File: src/rtl/fc_pkg.sv
// Shared definitions for the instruction-fetch controller: FSM state
// encoding, instruction size and the alignment mask for fetch targets.
package fc_pkg;

  typedef enum logic [1:0] {
    IDLE = 2'd0,
    REQ  = 2'd1,
    HOLD = 2'd2,
    ERR  = 2'd3
  } fc_state_e;

  localparam int         INSN_BYTES = 4;
  localparam logic [1:0] ALIGN_MASK = 2'b11;

  // True when the low address bits place the target on an instruction boundary.
  function automatic logic is_aligned(input logic [1:0] addr_lsbs);
    return (addr_lsbs & ALIGN_MASK) == 2'b00;
  endfunction

endpackage

File: src/rtl/fc_watchdog.sv
// Fetch watchdog: counts cycles while enabled and flags expiry on the
// LIMIT-th consecutive enabled cycle. Used only when FC_TIMEOUT_EN is defined.
module fc_watchdog #(
  parameter int LIMIT = 16
) (
  input  logic clk,
  input  logic rst,
  input  logic clr,
  input  logic en,
  output logic expire
);

  localparam int CNT_W = (LIMIT < 2) ? 1 : $clog2(LIMIT + 1);

  logic [CNT_W-1:0] count_q;
  logic [CNT_W-1:0] count_d;

  // Clear wins over counting so a fresh entry always starts from zero.
  always_comb begin
    count_d = count_q;
    if (clr) begin
      count_d = '0;
    end else if (en) begin
      count_d = count_q + 1'b1;
    end
  end

  // Counter register.
  always_ff @(posedge clk or posedge rst) begin
    if (rst) begin
      count_q <= '0;
    end else begin
      count_q <= count_d;
    end
  end

  // The current cycle is the LIMIT-th one spent waiting.
  assign expire = en & (count_q == CNT_W'(LIMIT - 1));

endmodule

File: src/rtl/fetch_controller.sv
// Multi-cycle instruction-fetch sequencer: issues instruction-memory
// requests at the fetch PC, pulses the external IR write enable, offers the
// instruction to decode and applies branch/jump redirects.
// Optional feature macro: FC_TIMEOUT_EN adds a fetch watchdog that raises
// fc_bus_err when memory does not answer within TIMEOUT_CYCLES.
module fetch_controller
  import fc_pkg::*;
#(
  parameter int                ADDR_W         = 32,
  parameter logic [ADDR_W-1:0] RESET_PC       = '0,
  parameter int                TIMEOUT_CYCLES = 16
) (
  input  logic              fc_clk,
  input  logic              fc_rst,
  input  logic              fc_en,
  output logic              fc_mem_req,
  output logic [ADDR_W-1:0] fc_mem_addr,
  input  logic              fc_mem_ready,
  output logic              fc_ir_wr_en,
  output logic              fc_ir_valid,
  output logic [ADDR_W-1:0] fc_pc,
  input  logic              fc_consume,
  input  logic              fc_redirect,
  input  logic [ADDR_W-1:0] fc_redirect_pc,
  output logic              fc_misalign_err,
  output logic              fc_bus_err
);

  fc_state_e         state_q, state_d;
  logic [ADDR_W-1:0] fetch_pc_q, fetch_pc_d;
  logic [ADDR_W-1:0] pc_q, pc_d;
  logic              ir_valid_q, ir_valid_d;
  logic              misalign_err_q, misalign_err_d;
  logic              bus_err_q, bus_err_d;
  logic              timeout_expire;
  logic              redirect_aligned;

  assign redirect_aligned = fc_redirect & is_aligned(fc_redirect_pc[1:0]);

`ifdef FC_TIMEOUT_EN
  // Restarts whenever the FSM is outside REQ or a redirect restarts the fetch.
  fc_watchdog #(
    .LIMIT (TIMEOUT_CYCLES)
  ) u_watchdog (
    .clk    (fc_clk),
    .rst    (fc_rst),
    .clr    ((state_q != REQ) | fc_redirect),
    .en     (state_q == REQ),
    .expire (timeout_expire)
  );
`else
  // Without the watchdog REQ waits indefinitely; the limit can never trip.
  assign timeout_expire = (TIMEOUT_CYCLES < 0);
`endif

  // Next-state logic: redirects take priority over everything except ERR.
  always_comb begin
    state_d        = state_q;
    fetch_pc_d     = fetch_pc_q;
    pc_d           = pc_q;
    ir_valid_d     = ir_valid_q;
    misalign_err_d = misalign_err_q;
    bus_err_d      = bus_err_q;

    if ((state_q != ERR) && fc_redirect) begin
      ir_valid_d = 1'b0;
      if (redirect_aligned) begin
        fetch_pc_d = fc_redirect_pc;
        state_d    = REQ;
      end else begin
        misalign_err_d = 1'b1;
        state_d        = ERR;
      end
    end else begin
      unique case (state_q)
        IDLE: begin
          if (fc_en) begin
            state_d = REQ;
          end
        end
        REQ: begin
          // fc_en is deliberately ignored: a started transfer always completes.
          if (fc_mem_ready) begin
            pc_d       = fetch_pc_q;
            ir_valid_d = 1'b1;
            state_d    = HOLD;
          end else if (timeout_expire) begin
            bus_err_d = 1'b1;
            state_d   = ERR;
          end
        end
        HOLD: begin
          if (fc_consume) begin
            fetch_pc_d = fetch_pc_q + ADDR_W'(INSN_BYTES);
            ir_valid_d = 1'b0;
            state_d    = fc_en ? REQ : IDLE;
          end
        end
        ERR: begin
          if (redirect_aligned) begin
            fetch_pc_d     = fc_redirect_pc;
            misalign_err_d = 1'b0;
            bus_err_d      = 1'b0;
            ir_valid_d     = 1'b0;
            state_d        = REQ;
          end
        end
        default: begin
          state_d = IDLE;
        end
      endcase
    end
  end

  // State and datapath registers; reset aborts any transfer immediately.
  always_ff @(posedge fc_clk or posedge fc_rst) begin
    if (fc_rst) begin
      state_q        <= IDLE;
      fetch_pc_q     <= RESET_PC;
      pc_q           <= RESET_PC;
      ir_valid_q     <= 1'b0;
      misalign_err_q <= 1'b0;
      bus_err_q      <= 1'b0;
    end else begin
      state_q        <= state_d;
      fetch_pc_q     <= fetch_pc_d;
      pc_q           <= pc_d;
      ir_valid_q     <= ir_valid_d;
      misalign_err_q <= misalign_err_d;
      bus_err_q      <= bus_err_d;
    end
  end

  // A redirect in the same cycle as ready drops the memory response.
  assign fc_ir_wr_en     = (state_q == REQ) & fc_mem_ready & ~fc_redirect;
  assign fc_mem_req      = (state_q == REQ);
  assign fc_mem_addr     = fetch_pc_q;
  assign fc_ir_valid     = ir_valid_q;
  assign fc_pc           = pc_q;
  assign fc_misalign_err = misalign_err_q;
  assign fc_bus_err      = bus_err_q;

endmodule

File: config.mk
export PLATFORM = asap7
export DESIGN_NAME = fetch_controller
export DESIGN_NICKNAME = d
export VERILOG_FILES = /design/src/rtl/fc_pkg.sv /design/src/rtl/fc_watchdog.sv /design/src/rtl/fetch_controller.sv
export SDC_FILE = /design/constraint.sdc
export NUM_CORES = 1
export LEC_CHECK = 0
export BUFFER_PORTS_ARGS = -buffer_cell BUFx2_ASAP7_75t_R
export CORE_UTILIZATION = 35
export CORNER = TC
export CTS_CLUSTER_SIZE = 25
export DETAILED_ROUTE_END_ITERATION = 16
export GPL_TIMING_DRIVEN = 1
export PLACE_DENSITY = 0.63
export SKIP_CTS_REPAIR_TIMING = 1
export SYNTH_ARGS = -nofsm -noshare
export SYNTH_HDL_FRONTEND = slang
export SYNTH_HIERARCHICAL = 1
export SYNTH_MINIMUM_KEEP_SIZE = 0
export SYNTH_SLANG_ARGS = --single-unit
File: constraint.sdc
# times in ps, capacitances in fF
create_clock -name fc_clk -period 410 [get_ports fc_clk]
set_input_delay 123 -clock fc_clk [delete_from_list [all_inputs] [get_ports fc_clk]]
set_output_delay 123 -clock fc_clk [all_outputs]
set_load 3 [all_outputs]
==> out/metrics.yaml, run 1 <==
drt:
  final_antenna_net_count: 0
  drt_iter0_drc: 118
  route.m3.wl_microns: 621
  wl_m2_microns: 530
  wl_m4_microns: 138
  top_layer: "M5"
  drcViolationCount: 0
  via_per_inst: 6.740
  dr.pass1.iters: 4
  vias: 4597
  wl_microns: 1368
  wl_per_cell_microns: 2.006
synthesis:
  synth_area_leaders: "DFFASRHQNx1 46%, OA21x2 6.9%, NAND2x1 6.7%"
  yosysTopAreaCell: "DFFASRHQNx1"
  netlist_area_sq_um: 56.21
  async_flop_share_pct: 100.0
  synth.ff_latch_count: 68
  synth_top_area_share_pct: 45.86
  yosysUniqueCellTypes: 34
  ys_top_cells_by_count: "79 x INVx1, 68 x DFFASRHQNx1, 43 x NAND2x1"
  yosysWarnings: 32
  synth_seq_area_share_pct: 45.86
  synth_ff_type: "DFFASRHQNx1"
  synthesis.instances: 419
  yosysMostFrequentCell: "INVx1"
  syn_avg_cell_area_sq_um: 0.1341
place:
  portBuffers: 105
  gp_congestion: 0.5741
  hpwl_microns: 1017
final_layout:
  nNetsFinal: 624
  fillers: 853
  syn2layout_area_growth_pct: 25.08
  final_util_pct: 44.80
  drive_gt1_share_pct: 34.41
  antenna-diode-count: 0
setup_path:
  critPathMaxFanout: 5
  crit_path_end_kind: "output port"
  critPathLaunchType: "flip-flop"
  r2r_cells: 5
  crit_type: "flip-flop to output port"
  worstPathRequired_ps: 287
  arrival_ps: 252
hold_path:
  hp-class: "flip-flop to flip-flop"
  hold_depth: 1
sta:
  min_period_over_period_pct: 91.37
  tightest_slew_ps: 229.2
  maxSlewViolCount: 0
  slew_headroom_pct: 28.37
  max_freq_mhz: 2669
  fin_crit_ps: 374.6
  skew_ps: 3.912
  setup_tns_ps: 0
  rsz0062_at_grt: "false"
  hold_viol_final: 0
  finalSetupViolations: 0
power_and_ir_drop:
  ir_worst_vdd_v: 0.002675
  p_leak_nw: 46.95
  power.density_nw_per_um2: 11850
  p_total_mw: 0.8330
die:
  initial_core_util_pct: 35.81
  rows: 46
  die_w_microns: 14.67
  die_h_microns: 14.67
  coreArea_sq_um: 156.9
  die_area_sq_um: 215.3
  io_pins: 107
clocking:
  cts_num_sinks: 68
  path_clk_slew_ps: 22
  clock_latency_ps: 63
  htreeDepth: 3
  numCtsBuffers: 9
  cts_tree: "built"
  cts-root-buf: "BUFx4"
  clock_path_buffers: 2
status:
  status: "completed"
global_route:
  grt_max_degree: 69
  grt_pass1_vias: 4225
  grt_pass1_wl_microns: 2160
  grt-ovfl-total: 0
  grt_usage_pct: 7.974
flow_run:
  cap_violations: 0
==> metal layers <==
layer | track usage (%) | vias up
M4 | 2.345 | 72
M3 | 14.44 | 307
M1 | - | 1690
M6 | 0 | 0
M5 | 3.743 | 0
M2 | 18.79 | 2528
M7 | 0 | -
==> area by class of cell <==
cell class | count | area (sq um) | area share (%)
Clock buffer | 13 | 1.677 | 2.385
Clock inverter | 2 | 0.1750 | 0.2489
Inverter | 79 | 3.470 | 4.936
Multi-Input combinational cell | 246 | 25.03 | 35.61
Sequential cell | 68 | 25.78 | 36.67
Tap cell | 92 | 2.683 | 3.816
Tie cell | 69 | 3.018 | 4.293
Timing Repair Buffer | 113 | 8.471 | 12.05
==> placed cells by master (no fill, tap or decap), types with 2 or more instances in the layout <==
cell type    instances
AND2x2               8
AND3x1               4
AND4x1               2
AND5x1               2
AO21x1              27
AO22x1              12
AO32x1              15
AOI211x1             2
AOI21x1              5
BUFx10               2
BUFx2              105
BUFx3                6
BUFx4                9
BUFx6f               2
BUFx8                2
DFFASRHQNx1         68
INVx1               78
INVx4                2
NAND2x1             43
NOR2x1              14
NOR3x1               2
OA211x2             10
OA21x2              38
OA222x2              3
OAI22x1              3
OR2x2               10
OR3x1               21
OR4x1               14
OR5x1                4
TIEHIx1             68
==> worst max-delay path: stages, from the launching register on <==
cell and delay [ps]:
DFFASRHQNx1 76, INVx1 28, OR4x1 45, INVx1 15, BUFx2 25
==> cell families after synthesis <==
logic type	share of synthesized area (%)
AOI/OAI and AO/OA	23.76
buffers and inverters	9.442
DFF	45.86
other	0.1556
and+or+nand+nor	20.78
==> where the power goes <==
part	internal (mW)	switching, mW	total [mW]	leakage [nW]
clock network	0.0781	0.0700	0.148	2.37
logic	0.167	0.182	0.349	32.7
registers	0.272	0.0635	0.336	11.9
==> path summary, 6_finish.rpt <==
check	from	end	slack [ps]
max	state_q[1]	fc_ir_wr_en	35
min	fc_misalign_err	fc_misalign_err	57
max reg2reg	state_q[1]	fc_pc[28]	79
min reg2reg	fc_misalign_err	fc_misalign_err	57
max in group asynchronous	fc_rst	fc_pc[29]	280
min in group asynchronous	fc_rst	fc_pc[3]	94
==> registers in the layout, summed over array words and instances, names as in the netlist <==
| signal | count |
|---|---|
| fc_pc | 32 |
| fc_misalign_err | 1 |
| fc_ir_valid | 1 |
| fc_mem_addr | 32 |
| state_q | 2 |
==> stage by stage <==
stage               hold WS (ps)  setup WS, ps  area (sq um)  std cells
floorplan                  55.12         53.44         59.14        486
global placement           57.00         54.60         68.45        667
detailed placement         57.89         49.96         68.45        667
CTS                        57.42         31.50         70.30        682
global route               59.14         22.22         70.30        682
finish                     56.69         35.39         70.30        682
Note: power is estimated with default switching activity, not from simulation.
==> run 2: changes to the inputs <==
- clock period: 410 -> 390 ps (I/O delays scaled with it)
==> run 2 against run 1 <==
Net effect:
- worst hold slack better by 1.1 ps
- first-iteration DRC count is 3.4% higher
- sequential power is 5% higher
- largest power group unchanged
==> out/metrics.yaml, run 2 (synthesis results as in run 1) <==
final_layout:
  layout_commonest_cell: "BUFx2"
  final_area_sq_um: 70.36
  antenna-diode-count: 0
  final_cell_mix: "107 x BUFx2, 78 x INVx1, 68 x DFFASRHQNx1, 68 x TIEHIx1, 43 x NAND2x1"
  nNetsFinal: 625
  drive_gt1_share_pct: 34.52
  syn2layout_area_growth_pct: 25.19
  final_cells: 683
sta:
  maxSlewViolCount: 0
  setup_tns_ps: 0
  max_freq_mhz: 2705
  skew_ps: 3.764
  slew_headroom_pct: 33.25
  finalSetupViolations: 0
  fin_crit_ps: 369.7
  tightest_slew_ps: 213.6
  min_period_over_period_pct: 94.79
  holdWs_ps: 57.83
  rsz0062_at_grt: "false"
  hold_viol_final: 0
global_route:
  grt_pass1_wl_microns: 2163
  grt_usage_pct: 8.021
  grt-ovfl-total: 0
  grt_pass1_vias: 4275
  grt_max_degree: 69
drt:
  dr.pass1.iters: 4
  via_per_inst: 6.712
  wl_microns: 1397
  wl_per_cell_microns: 2.045
  final_antenna_net_count: 0
  drt_iter0_drc: 122
  drcViolationCount: 0
  vias: 4584
hold_path:
  hold_depth: 1
  hold_path_end: "fc_misalign_err"
  holdCritStartpoint: "fc_misalign_err"
  hp-class: "flip-flop to flip-flop"
place:
  portBuffers: 105
  dpl_cell_area_sq_um: 68.54
  placedCellCount: 668
  hpwl_microns: 1035
  gp_congestion: 0.5689
clocking:
  numCtsBuffers: 9
  cts_tree: "built"
  htreeDepth: 3
  clock_path_buffers: 2
  cts_num_sinks: 68
  cts-root-buf: "BUFx4"
  path_clk_slew_ps: 21
  clock_latency_ps: 63
power_and_ir_drop:
  p_leak_nw: 47.09
  switching_share_pct: 37.62
  internal_power_mw: 0.5465
  power.density_nw_per_um2: 12450
  p_seq_share_pct: 40.4
  combPwrFrac_pct: 41.9
  p_clk_share_pct: 17.7
  p_total_mw: 0.8761
  power.switching_mw: 0.3296
  ir_worst_vdd_v: 0.002147
die:
  io_pins: 107
  die_h_microns: 14.67
  die_area_sq_um: 215.3
  coreArea_sq_um: 156.9
  initial_core_util_pct: 35.81
  rows: 46
  die_w_microns: 14.67
setup_path:
  arrival_ps: 253
  reg2reg_from: "fc_mem_addr[2]"
  crit_path_end_kind: "output port"
  r2r_cells: 5
  critPathMaxFanout: 5
  timing.rr.end: "fc_mem_addr[28]"
  crit_type: "flip-flop to output port"
  rrSetupSlack_ps: 56
  worstPathRequired_ps: 273
  critPathLaunchType: "flip-flop"
status:
  status: "completed"
flow_run:
  cap_violations: 0
==> run 2: per-stage QoR <==
| step | utilization (%) | setup WS [ps] |
|---|---|---|
| finish | 44.83 | 20.32 |
| global route | 44.83 | 9.453 |
| CTS | 44.83 | 17.08 |
| detailed placement | 43.67 | 39.91 |
| global placement | 43.67 | 45.99 |
| floorplan | - | 45.44 |
==> run 2: how the worst max path moves through the flow <==
| stage | start | to | slack [ps] | depth (start not counted) |
|---|---|---|---|---|
| 5_1_grt | state_q[1] | fc_ir_wr_en | 9 | 4 |
| 2_1_floorplan | fc_mem_ready | fc_ir_wr_en | 45 | 4 |
| 6_report | state_q[1] | fc_ir_wr_en | 20 | 4 |
| 3_3_place_gp | fc_redirect | fc_mem_addr[11] | 46 | 7 |
| 3_5_place_dp | fc_redirect | fc_mem_addr[11] | 40 | 7 |
| 4_1_cts | state_q[1] | fc_ir_wr_en | 17 | 4 |
==> run 2: power groups by stage <==
stage | combinational, mW | clock [mW] | sequential [mW]
CTS | 0.371 | 0.158 | 0.353
finish | 0.367 | 0.155 | 0.354
floorplan | 0.269 | 0 | 0.347
global route | 0.386 | 0.164 | 0.359
detailed placement | 0.370 | 0 | 0.359
global placement | 0.367 | 0 | 0.357
==> run 2: critical path: stages (launching register included) <==
cell,delay (ps)
DFFASRHQNx1,75
INVx1,29
OR4x1,45
INVx1,15
BUFx2,25
==> run 2: cell type report <==
type | count | area, sq um
clock buffer | 15 | 1.823
fill | 862 | 86.58
inverter | 79 | 3.470
multi-input combinational | 246 | 25.03
sequential | 68 | 25.78
tap | 92 | 2.683
tie | 69 | 3.018
timing repair buffer | 114 | 8.558
==> run 2: per-layer routing <==
metal	vias to the layer above	wire length (microns)	track usage (%)
M1	1692	-	-
M2	2548	543	18.55
M3	268	649	14.77
M4	76	131	2.457
M5	0	72	3.763
M6	0	0	0
M7	-	0	0
==> run 3: changes to the inputs <==
- PLACE_DENSITY: 0.63 -> 0.57
- clock period: 390 -> 460 ps (I/O delays scaled with it)
==> run 3 against run 2 <==
Net effect:
- power down 16%
- sequential share of layout area is 0.15 points higher
- clock-buffer cell count is 1 higher
- global-route usage about the same
- worst hold slack lost 1.5 ps
==> out/metrics.yaml, run 3 (synthesis results as in run 1) <==
status:
  status: "completed"
final_layout:
  antenna-diode-count: 0
  nNetsFinal: 622
  final_cell_mix: "109 x BUFx2, 78 x INVx1, 68 x DFFASRHQNx1, 68 x TIEHIx1, 43 x NAND2x1"
  layout_commonest_cell: "BUFx2"
  final_cells: 681
  final_area_sq_um: 70.07
  drive_gt1_share_pct: 34.30
  syn2layout_area_growth_pct: 24.67
sta:
  skew_ps: 4.214
  hold_viol_final: 0
  setup_tns_ps: 0
  max_freq_mhz: 2511
  min_period_over_period_pct: 86.59
  holdWs_ps: 56.29
  slew_headroom_pct: 47.89
  rsz0062_at_grt: "false"
  tightest_slew_ps: 166.8
  finalSetupViolations: 0
  fin_crit_ps: 398.3
  maxSlewViolCount: 0
global_route:
  grt_pass1_wl_microns: 2156
  grt_max_degree: 66
  grt-ovfl-total: 0
  grt_usage_pct: 8.006
  grt_pass1_vias: 4169
setup_path:
  arrival_ps: 260
  crit_type: "primary input to output port"
  critPathMaxStageDelay_ps: 49
  slowest_stage: "OR4x1"
  critical_path_buf_inv_count: 3
  crit_path_end_kind: "output port"
  worstPathRequired_ps: 322
  worstPathCellList: "BUFx2 > OR4x1 > INVx1 > BUFx2"
  critPathLaunchType: "primary input"
  critPathMaxFanout: 14
  crit_top_cell: "BUFx2"
  cpLargestDelayFamily: "buffers and inverters"
die:
  die_h_microns: 14.67
  coreArea_sq_um: 156.9
  initial_core_util_pct: 35.81
  die_w_microns: 14.67
  io_pins: 107
  rows: 46
  die_area_sq_um: 215.3
clocking:
  cts-root-buf: "BUFx4"
  clock_path_buffers: 2
  path_clk_slew_ps: 22
  htreeDepth: 3
  cts_tree: "built"
  clock_latency_ps: 63
  cts_num_sinks: 68
  numCtsBuffers: 9
power_and_ir_drop:
  ir_worst_vdd_v: 0.001919
  power.switching_mw: 0.2775
  p_clk_share_pct: 17.3
  p_leak_nw: 46.53
  internal_power_mw: 0.4599
  switching_share_pct: 37.63
  power.density_nw_per_um2: 10520
  p_seq_share_pct: 40.7
  p_total_mw: 0.7375
  combPwrFrac_pct: 42.0
drt:
  route.m3.wl_microns: 644
  vias: 4559
  wl_m4_microns: 115
  drcViolationCount: 0
  via_per_inst: 6.695
  wl_microns: 1392
  final_antenna_net_count: 0
  wl_m2_microns: 567
  wl_per_cell_microns: 2.044
  dr.pass1.iters: 4
  drt_iter0_drc: 236
place:
  hpwl_microns: 1018
  placedCellCount: 665
  dpl_cell_area_sq_um: 68.28
  gp_congestion: 0.5802
  portBuffers: 105
hold_path:
  hp-class: "flip-flop to flip-flop"
flow_run:
  cap_violations: 0
-- run 3: cell count changes in the layout (fill, tap and decap cells not counted), sizes merged --
cell / change
BUF: -2
-- run 3: power by group through the flow --
stage / Sequential [mW] / Combinational, mW / Clock (mW)
detailed placement: 0.304 / 0.312 / 0
CTS: 0.300 / 0.314 / 0.130
floorplan: 0.295 / 0.228 / 0
global route: 0.305 / 0.327 / 0.137
global placement: 0.303 / 0.310 / 0
finish: 0.300 / 0.310 / 0.128
-- run 3: per-layer routing --
layer,vias to the layer above,part of all wire (%),GRT usage (%)
M1,1687,-,-
M2,2516,41,19.11
M3,282,46,14.75
M4,74,8.3,2.252
M5,0,4.7,3.278
M6,0,0,0
M7,-,0,0
-- run 3: area by class of cell --
type                       instances  area (sq um)
multi-input combinational        246         25.03
sequential                        68         25.78
inverter                          79         3.470
tap                               92         2.683
tie                               69         3.018
clock buffer                      16         1.793
timing repair buffer             111         8.296
fill                             881         86.87
-- run 3: final timing paths --
check | cells past startpoint | slack [ps] | endpoint | from
max in group asynchronous | 3 | 249 | fc_pc[3] | fc_rst
worst min register to register | 1 | 56 | fc_misalign_err | fc_misalign_err
worst max register to register | 5 | 123 | fc_mem_addr[28] | fc_mem_addr[3]
worst max-delay path | 4 | 62 | fc_ir_wr_en | fc_redirect
min in group asynchronous | 2 | 102 | fc_pc[6] | fc_rst
worst min-delay path | 1 | 56 | fc_misalign_err | fc_misalign_err
-- run 3: per-stage QoR --
stage	setup slack [ps]	utilization [%]
6_report	61.68	44.65
5_1_grt	53.25	44.65
4_1_cts	61.34	44.65
3_5_place_dp	53.81	43.51
3_3_place_gp	59.90	43.51
2_1_floorplan	73.44	-
